[config.mk]
export PLATFORM = asap7
export DESIGN_NAME = mux_reg_nx1_flat
export DESIGN_NICKNAME = d
export VERILOG_FILES = /design/src/rtl/mux_reg_nx1_if.sv /design/src/rtl/mux_reg_nx1.sv /design/src/flat_wrapper.sv
export SDC_FILE = /design/constraint.sdc
export NUM_CORES = 1
export LEC_CHECK = 0
export BUFFER_PORTS_ARGS = -buffer_cell BUFx2_ASAP7_75t_R
export CAP_MARGIN = 10
export CORE_AREA = 2 2 6.1 6.3
export CORNER = BC
export CTS_CLUSTER_SIZE = 25
export DETAILED_ROUTE_END_ITERATION = 16
export DIE_AREA = 0 0 8.1 8.3
export PLACE_DENSITY = 0.6
export RECOVER_POWER = 25
export SLEW_MARGIN = 0
export SYNTH_ARGS = -nofsm -noshare
export SYNTH_HDL_FRONTEND = slang
export SYNTH_SLANG_ARGS = --single-unit
export TNS_END_PERCENT = 20
[constraint.sdc]
# times in ps, capacitances in fF
create_clock -name clk -period 180 [get_ports clk]
set_clock_uncertainty 5 [all_clocks]
set_input_delay 9 -clock clk [delete_from_list [all_inputs] [get_ports clk]]
set_output_delay 9 -clock clk [all_outputs]
set_load 0.5 [all_outputs]
[src/rtl/mux_reg_nx1_if.sv]
// Handshake/bus bundle for mux_reg_nx1.
// sel_load exists only when MUX_SEL_LATCH_EN is defined.
interface mux_reg_nx1_if #(
    parameter int WIDTH  = 3,
    parameter int NUM_IN = 4
);
    localparam int SEL_W = $clog2(NUM_IN);

    logic [NUM_IN*WIDTH-1:0] in_bus;
    logic [SEL_W-1:0]        sel;
    logic                    in_valid;
    logic                    in_ready;
    logic [WIDTH-1:0]        out_data;
    logic                    out_valid;
    logic                    out_ready;
    logic                    sel_err;
`ifdef MUX_SEL_LATCH_EN
    logic                    sel_load;
`endif

    modport master (
`ifdef MUX_SEL_LATCH_EN
        output sel_load,
`endif
        output in_bus,
        output sel,
        output in_valid,
        input  in_ready,
        input  out_data,
        input  out_valid,
        output out_ready,
        input  sel_err
    );

    modport slave (
`ifdef MUX_SEL_LATCH_EN
        input  sel_load,
`endif
        input  in_bus,
        input  sel,
        input  in_valid,
        output in_ready,
        output out_data,
        output out_valid,
        input  out_ready,
        output sel_err
    );
endinterface

[src/rtl/mux_reg_nx1.sv]
// N:1 W-bit selector with a one-entry registered valid/ready output stage.
// Define MUX_SEL_LATCH_EN to capture from a held select register (sel_q).
module mux_reg_nx1 #(
    parameter int WIDTH  = 3,
    parameter int NUM_IN = 4
) (
    input logic           clk,
    input logic           reset,
    mux_reg_nx1_if.slave  bus
);
    localparam int SEL_W = $clog2(NUM_IN);

    localparam logic [0:0] EMPTY = 1'b0;
    localparam logic [0:0] FULL  = 1'b1;

    logic [0:0]       state;
    logic [WIDTH-1:0] data_q;
    logic             err_q;
    logic [SEL_W-1:0] sel_eff;
    logic [WIDTH-1:0] mux_word;
    logic             sel_oor;
    logic             capture;

`ifdef MUX_SEL_LATCH_EN
    logic [SEL_W-1:0] sel_q;

    always_ff @(posedge clk) begin
        if (reset) begin
            sel_q <= '0;
        end else if (bus.sel_load) begin
            sel_q <= bus.sel;
        end
    end

    // A load in the capture cycle bypasses the register.
    assign sel_eff = bus.sel_load ? bus.sel : sel_q;
`else
    assign sel_eff = bus.sel;
`endif

    assign sel_oor = int'(sel_eff) >= NUM_IN;

    always_comb begin
        mux_word = '0;
        for (int k = 0; k < NUM_IN; k++) begin
            if (sel_eff == SEL_W'(k)) begin
                mux_word = bus.in_bus[k*WIDTH +: WIDTH];
            end
        end
    end

    assign bus.out_valid = (state == FULL);
    assign bus.in_ready  = !bus.out_valid || bus.out_ready;
    assign capture       = bus.in_valid && bus.in_ready;

    always_ff @(posedge clk) begin
        if (reset) begin
            state  <= EMPTY;
            data_q <= '0;
            err_q  <= 1'b0;
        end else if (capture) begin
            state  <= FULL;
            data_q <= mux_word;
            err_q  <= sel_oor;
        end else if (state == FULL && bus.out_ready) begin
            state  <= EMPTY;
        end
    end

    assign bus.out_data = data_q;
    assign bus.sel_err  = err_q;
endmodule

[src/flat_wrapper.sv]
// flat-port wrapper written by rule: the top's interface ports become plain ports
module mux_reg_nx1_flat 
#(
    parameter int WIDTH  = 3,
    parameter int NUM_IN = 4
)
  (clk, reset, bus_in_bus, bus_sel, bus_in_valid, bus_in_ready, bus_out_data, bus_out_valid, bus_out_ready, bus_sel_err);
  mux_reg_nx1_if #(.WIDTH(WIDTH), .NUM_IN(NUM_IN)) bus_i ();
  input logic clk;
  input logic reset;
  input wire logic [$bits(bus_i.in_bus)-1:0] bus_in_bus;
  input wire logic [$bits(bus_i.sel)-1:0] bus_sel;
  input wire logic [$bits(bus_i.in_valid)-1:0] bus_in_valid;
  output wire logic [$bits(bus_i.in_ready)-1:0] bus_in_ready;
  output wire logic [$bits(bus_i.out_data)-1:0] bus_out_data;
  output wire logic [$bits(bus_i.out_valid)-1:0] bus_out_valid;
  input wire logic [$bits(bus_i.out_ready)-1:0] bus_out_ready;
  output wire logic [$bits(bus_i.sel_err)-1:0] bus_sel_err;
  assign bus_i.in_bus = bus_in_bus;
  assign bus_i.sel = bus_sel;
  assign bus_i.in_valid = bus_in_valid;
  assign bus_in_ready = bus_i.in_ready;
  assign bus_out_data = bus_i.out_data;
  assign bus_out_valid = bus_i.out_valid;
  assign bus_i.out_ready = bus_out_ready;
  assign bus_sel_err = bus_i.sel_err;
  mux_reg_nx1 #(.WIDTH(WIDTH), .NUM_IN(NUM_IN)) u_core (.clk(clk), .reset(reset), .bus(bus_i));
endmodule
# After elaboration in Yosys (flattened, before gate mapping)
# Index checks and enable logic that the tools add are counted.
[classes]
n_addsub = 0
multipliers = 0
n_div = 0
order_cmp = 0
eq_ne = 3
shifts = 0
mux = 6
bitwise_logic = 0
n_reduce_logical = 6
[op_table]
columns = ["operator", "count"]
rows = [
  ["$mux 3", 4],
  ["$eq 2x2->1 const B", 2],
  ["$eq 2x1->1 const B", 1],
  ["$logic_and 1x1->1", 2],
  ["$logic_not 2->1", 1],
  ["$mux 1", 2],
  ["$reduce_bool 2->1", 1],
  ["$logic_not 1->1", 1],
  ["$logic_or 1x1->1", 1],
]
[word_totals]
register_bits = 4
latchBits = 0
mem_bits_rw = 0
romBits = 0
in_bits = 18
out_inout_bits = 6
elab_cells = 17
mem_count = 0

# Longest topological paths before layout
# Gate-level depths: netlist of run 1.
[logic_depth]
word_depth = 5
ltp_mapped = 3
depth_no_buf = 3

# Worst setup path after synthesis of run 1
# OpenSTA, ideal clock, no wires.
[synth_timing]
kind = "reg-to-reg"
start = "reg u_core.state (netlist: u_core.bus.out_valid)"
end = "reg u_core.data_q[0] (netlist: u_core.bus.out_data[0])"
t_arrival_ps = 92.1
t_required_ps = 165.8
path_slack_ps = 73.7
stages_incl_launch_ff = 4
n_path_buf = 0
cell_sequence = "DFFHQNx1 > OAI21x1 > NOR2x1 > AO32x1"
[synth_via]
elab_chain_len = 3
[synth_lines]
columns = ["element", "line", "rtl"]
rows = [
  ["start, declared", "mux_reg_nx1.sv:16", "logic [0:0] state;"],
  ["start signal, assigned", "mux_reg_nx1.sv:58", "state <= EMPTY;"],
  ["start signal, assigned", "mux_reg_nx1.sv:62", "state <= FULL;"],
  ["start signal, assigned", "mux_reg_nx1.sv:66", "state <= EMPTY;"],
  ["$logic_not 1->1", "mux_reg_nx1.sv:53", "assign bus.in_ready = !bus.out_valid || bus.out_ready;"],
  ["$logic_or 1x1->1", "mux_reg_nx1.sv:53", ""],
  ["$logic_and 1x1->1", "mux_reg_nx1.sv:54", "assign capture = bus.in_valid && bus.in_ready;"],
  ["end signal, assigned", "mux_reg_nx1.sv:63", "data_q <= mux_word;"],
  ["end, declared", "mux_reg_nx1.sv:17", "logic [WIDTH-1:0] data_q;"],
]
# No other way between the ends.
# A chain may end at the register's enable or synchronous reset.

# Worst setup path after layout of run 1
[layout_timing]
start = "reg u_core.state (netlist: u_core.bus.out_valid)"
end = "out bus_in_ready"
[layout_via]
elab_chain_len = 2
[layout_lines]
columns = ["element", "line", "rtl"]
rows = [
  ["$logic_not 1->1", "mux_reg_nx1.sv:53", ""],
  ["$logic_or 1x1->1", "mux_reg_nx1.sv:53", ""],
  ["end, declared", "flat_wrapper.sv:14", "output wire logic [$bits(bus_i.in_ready)-1:0] bus_in_ready;"],
]
# No other way between the ends.

==> metrics, run 1 <==
PwrDens=14330 nW/um^2; # setup viols final=0; die width=8.100 um; Worst Hold End=u_core.bus.out_data[2]$_SDFFE_PP0P_; Remaining Overflow, GRT=0; element type at the critical path start=flip-flop; number of synthesis warnings=1; Sw Pwr=0.02735 mW; top cells by count, synth=AND2x2, AO211x2, INVx1; post-synthesis sequential area ratio=0.2516; part of the power in registers=0.371; Final Hold Vio Count=0; arrival time worst endpoint=101 ps; flops & latches, synth=4; Slew Limit Fails=0; R2R Path End=u_core.bus.out_data[0]$_SDFFE_PP0P_; GPL Wtd Cong=0.4856; number of DRC markers in iteration 0=1; Clock Power Share=0.334; asr flop ratio synth=0; largest net degree at the start of global routing=8; H-tree levels=1; area share of the largest cell type after synthesis=0.3019; Critical Path RT=166 ps; count of cell types in the netlist=12; Slew @ Worst Pin=24.60 ps; Final nets=81; VDD IR-drop max=2808 uV; CTS buffer count=3; Initial Utilization=0.2865; FF-to-FF path depth=3; Synth area leaders=AO211x2, DFFHQNx1, AND2x2; Via Count=350; share of cells above drive strength 1=0.6721; Max Clk Rate=8691 MHz; Post-DP HPWL=106.7 um; Site Rows=15; RSZ-0062 raised after global routing=false; vias in the first global route=368; post-DR wirelength/cell=1.242 um; Top FF cell, synth=DFFHQNx1; core area=16.18 um^2; Tmin final=115.1 ps; HP Start=bus_in_valid; status=finished clean; final hold slack=2.412 ps; root buffer cell=BUFx2; R2R setup slack=73 ps; Die Y=8.300 um; Leakage=3.550 nW; via/cell ratio=3.846; Fin Setup TNS=0 ps; Syn-to-layout area delta=58.19%; critical setup path kind=flip-flop to output port; Comb pwr share=0.295; first-pass GRT wire length=180 um; drt total wl=113 um; Cells on Worst Hold Path=3; # diodes=0; CTS resizes=0; io pins=24; die area=67.23 um^2; Post-Syn Area per Cell=0.1288 um^2; Max-Slew Margin vs Limit=0.9231; TritonCTS clock tree=built; MaxCap Viol Count=0; area leader, netlist=AO211x2; Total GRT Usage=0.02223; placed cell areas=6.969 um^2; Design Area, Final=7.334 um^2; number of port buffers=22; Worst Path Max Fanout=3; synthesized area=4.636 um^2; # DRC=0; Hold Path Class=input pin to flip-flop; Mapped Cells=36; CTS clk-pin slew, worst paths=7 ps; Sw Ratio=0.2603; Num Clock Sinks=4; crit end category=output port; Routed Antenna Nets=0; syn nets=54; worst flop-to-flop path startpoint=u_core.bus.out_valid$_SDFFE_PP0P_; Pint=0.07772 mW; Tcrit/Tclk final=0.6393; CTS max path bufs=2; Initial DRT Pass Iterations=2; clock latency on the worst-skew pair=25 ps
-- kinds of logic after synthesis --
kind of cell | after synthesis | synth area share
other cells | 1 | 0.009434
buf+inv | 9 | 0.1038
simple gates | 11 | 0.2075
flops | 4 | 0.2516
compound gates | 11 | 0.4277
-- worst max-delay path by stage --
stage | from | to | slack [ps] | cells past startpoint
2_1_floorplan | u_core.bus.out_valid$_SDFFE_PP0P_ | u_core.bus.out_data[0]$_SDFFE_PP0P_ | 74 | 3
3_3_place_gp | u_core.bus.out_valid$_SDFFE_PP0P_ | u_core.bus.out_data[0]$_SDFFE_PP0P_ | 71 | 3
3_5_place_dp | u_core.bus.out_valid$_SDFFE_PP0P_ | u_core.bus.out_data[0]$_SDFFE_PP0P_ | 70 | 3
4_1_cts | u_core.bus.out_valid$_SDFFE_PP0P_ | bus_in_ready | 64 | 2
5_1_grt | u_core.bus.out_valid$_SDFFE_PP0P_ | bus_in_ready | 61 | 2
6_report | u_core.bus.out_valid$_SDFFE_PP0P_ | bus_in_ready | 65 | 2
-- cell usage in the layout (no fill, tap or decap) --
| cell type | count |
|---|---|
| INVx1 | 6 |
| NOR2x1 | 4 |
| BUFx2 | 27 |
| OR2x2 | 1 |
| AOI21x1 | 1 |
| DFFHQNx1 | 4 |
| AO32x1 | 3 |
| AND2x2 | 6 |
| INVx3 | 1 |
| AO211x2 | 6 |
| OAI21x1 | 1 |
| TIELOx1 | 1 |
-- critical path, stage by stage, from the launching register on --
cell and delay (ps):
DFFHQNx1 41, OR2x2 21, BUFx2 14
-- power by group through the flow --
stage,clock (mW),combinational (mW),sequential (mW)
2_1_floorplan,0,0.0168,0.0395
3_3_place_gp,0,0.0304,0.0396
3_5_place_dp,0,0.0303,0.0396
4_1_cts,0.0353,0.0314,0.0391
5_1_grt,0.0374,0.0325,0.0392
6_report,0.0351,0.0310,0.0390
-- stage by stage --
stage	instances	utilization	worst slack (ps)	power [mW]
6_report	91	0.4532	64.93	0.1051
5_1_grt	91	0.4532	61.49	0.1091
4_1_cts	91	0.4532	64.16	0.1058
3_5_place_dp	86	0.4306	69.60	0.06998
3_3_place_gp	86	0.4306	70.64	0.06999
2_1_floorplan	36	-	73.71	0.05630
-- final cells by class --
cell class              instances  area, um^2
inverters                       7      0.3353
flip-flops and latches          4       1.166
multi-input cells              22       2.945
clock buffers                   3      0.2187
repair buffers                 24       1.750
tie cells                       1     0.04374
well taps                      30      0.8748
fillers                        93       8.850
-- state kept, by name, summed over array words and instances, names as in the netlist --
signal                flops
u_core.bus.out_valid      1
u_core.bus.out_data       3
-- routing by layer --
| metal | GRT usage | routed length, um |
|---|---|---|
| M7 | 0 | 0 |
| M6 | 0 | 0 |
| M5 | 0.01991 | 8 |
| M4 | 0.02759 | 27 |
| M3 | 0.02925 | 33 |
| M2 | 0.03723 | 44 |
-- timing repair --
action	CTS	global route
setup buffers	0	0
hold buffers	2	0
endpoints found under the hold margin	1	0
Power figures use the tool's default switching activity.
==> run 2: changes to the inputs <==
Clock period 180 ps to 110 ps, I/O delays scaled along.
==> metrics, run 2 (synthesis gave the netlist of run 1 again) <==
Routed Antenna Nets=0 (unchanged); number of port buffers=22 (unchanged); Post-DP HPWL=105.8 um (was 106.7 um); via/cell ratio=4.116 (was 3.846); critical path, cell by cell=BUFx3 > OR2x2 > BUFx3 (was OR2x2 > BUFx2); H-tree levels=1 (unchanged); # setup viols final=4 (was 0); R2R Path End=u_core.bus.out_data[0]$_SDFFE_PP0P_ (unchanged); Tcrit/Tclk final=1.061; number of DRC markers in iteration 0=0 (was 1); CTS max path bufs=2 (unchanged); total power=0.1754 mW (was 0.1051 mW); Max Clk Rate=8570 MHz; cell count along the critical path=3 (was 2); status=finished, violations left (was finished clean); arrival time worst endpoint=106 ps (was 101 ps); R2R setup slack=-1 ps (was 73 ps); placed cell areas=7.057 um^2 (was 6.969 um^2); # diodes=0 (unchanged); Site Rows=15 (unchanged); most frequent cells in the layout=BUFx2, INVx1, AND2x2, AO211x2 (unchanged); clock latency on the worst-skew pair=25 ps (about the same); Hold Path Class=input pin to flip-flop (unchanged); Die Y=8.300 um (unchanged); Worst path most repeated cell=BUFx3; FF-to-FF path depth=4 (was 3); drt total wl=115 um (was 113 um); Critical Path RT=100 ps (was 166 ps); element type at the critical path start=flip-flop (unchanged); TritonCTS clock tree=built (unchanged); RSZ-0062 raised after global routing=true (was false); Leakage=3.921 nW (was 3.550 nW); post-DR wirelength/cell=1.211 um (was 1.242 um); worst flop-to-flop path startpoint=u_core.bus.out_valid$_SDFFE_PP0P_ (unchanged); Initial DRT Pass Iterations=1 (was 2); Remaining Overflow, GRT=0 (unchanged); worst slack at placement=3.983 ps (was 69.60 ps); Setup crit start=u_core.bus.out_valid$_SDFFE_PP0P_ (unchanged); crit path capture=bus_in_ready (unchanged); die area=67.23 um^2 (unchanged); Initial Utilization=0.2865 (unchanged); Crit path largest cell delay=36 ps (was 41 ps); failing checks=setup timing; Final nets=85 (was 81); final hold slack=0.6065 ps (was 2.412 ps); Design Area, Final=7.684 um^2 (was 7.334 um^2); MaxCap Viol Count=0 (unchanged); most common cell after layout, fill and taps aside=BUFx2 (unchanged); PwrDens=22820 nW/um^2 (was 14330 nW/um^2); # DRC=0 (unchanged); VDD IR-drop max=4136 uV (was 2808 uV); share of cells above drive strength 1=0.6923 (was 0.6721); critical setup path kind=flip-flop to output port (unchanged); largest net degree at the start of global routing=8 (unchanged); first-pass GRT wire length=180 um (unchanged); core area=16.18 um^2 (unchanged); Tmin final=116.7 ps; delay-heaviest family, CP=flip-flops (unchanged); Slew @ Worst Pin=21.22 ps (was 24.60 ps); Total GRT Usage=0.02234 (was 0.02223); crit end category=output port (unchanged); vias in the first global route=401 (was 368); root buffer cell=BUFx2 (unchanged); critical path's slowest cell=DFFHQNx1 (unchanged); Worst Path Max Fanout=2 (was 3); GPL Wtd Cong=0.4848 (was 0.4856); Largest register FFs=3 (unchanged); Max-Slew Margin vs Limit=0.9337 (was 0.9231); Via Count=391 (was 350); Bufs and invs on worst path=2 (was 1); Slew Limit Fails=0 (unchanged); Syn-to-layout area delta=65.74% (was 58.19%); die width=8.100 um (unchanged); Final Hold Vio Count=0 (unchanged); CTS buffer count=3 (unchanged); io pins=24 (unchanged); Setup WS post-layout=-6.679 ps (was 64.93 ps); CTS clk-pin slew, worst paths=7 ps (about the same); Num Clock Sinks=4 (unchanged)
[run 2: cell types whose count changed in the layout (fill, tap and decap cells not counted), sizes merged]
cell	delta
BUF	+4
[run 2: worst min-delay path by stage]
| stage | start | to | slack [ps] | cells after the start |
|---|---|---|---|---|
| after detailed placement | reset | u_core.bus.out_valid$_SDFFE_PP0P_ | 14 | 2 |
| after floorplan | bus_in_valid | u_core.bus.out_valid$_SDFFE_PP0P_ | 2 | 2 |
| after global placement | reset | u_core.bus.out_valid$_SDFFE_PP0P_ | 15 | 2 |
| after CTS | bus_out_ready | u_core.bus.out_data[0]$_SDFFE_PP0P_ | 0.3 | 3 |
| final | bus_out_ready | u_core.bus.out_data[0]$_SDFFE_PP0P_ | 0.6 | 3 |
| after global routing | bus_out_ready | u_core.bus.out_data[0]$_SDFFE_PP0P_ | 1 | 3 |
[run 2: through the flow]
stage | std cells | utilization | TNS (ps)
floorplan | 36 | - | 0
global placement | 87 | 0.4360 | 0
detailed placement | 87 | 0.4360 | 0
CTS | 95 | 0.4748 | -9.756
global route | 95 | 0.4748 | -22.64
finish | 95 | 0.4748 | -9.004
[run 2: tightest hold or removal path, cell delays in order]
cell	delay, ps
BUFx2	12
OAI21x1	9
AO32x1	15
[run 2: final cells by class]
class / count / area [um^2]
flip-flops and latches: 4 / 1.166
repair buffers: 28 / 2.100
well taps: 30 / 0.8748
tie cells: 1 / 0.04374
clock buffers: 3 / 0.2187
multi-input cells: 22 / 2.945
fillers: 104 / 8.500
inverters: 7 / 0.3353
[run 2: report_power, final]
group	switching (mW)	leakage [nW]	internal (mW)
clock	0.0206	0.130	0.0358
combinational	0.0212	3.15	0.0343
sequential	0.00278	0.645	0.0607
total	0.0446	3.92	0.131
[run 2: per-layer routing]
metal | vias to the layer above | wire length, um | global-route usage
M1 | 178 | - | -
M2 | 173 | 42 | 0.03311
M3 | 33 | 36 | 0.03343
M4 | 7 | 28 | 0.02579
M5 | 0 | 8 | 0.02178
M6 | 0 | 0 | 0
M7 | - | 0 | 0
[run 2: timing repair]
| item | 4_1_cts | 5_1_grt |
|---|---|---|
| pin swaps | 2 | 1 |
| endpoints found under the setup margin | 1 | 4 |
| gates resized for setup | 1 | 0 |
| setup buffers | 2 | 0 |
| hold endpoints to repair | 4 | 0 |
| gates cloned | 0 | 0 |
| hold buffers | 3 | 0 |
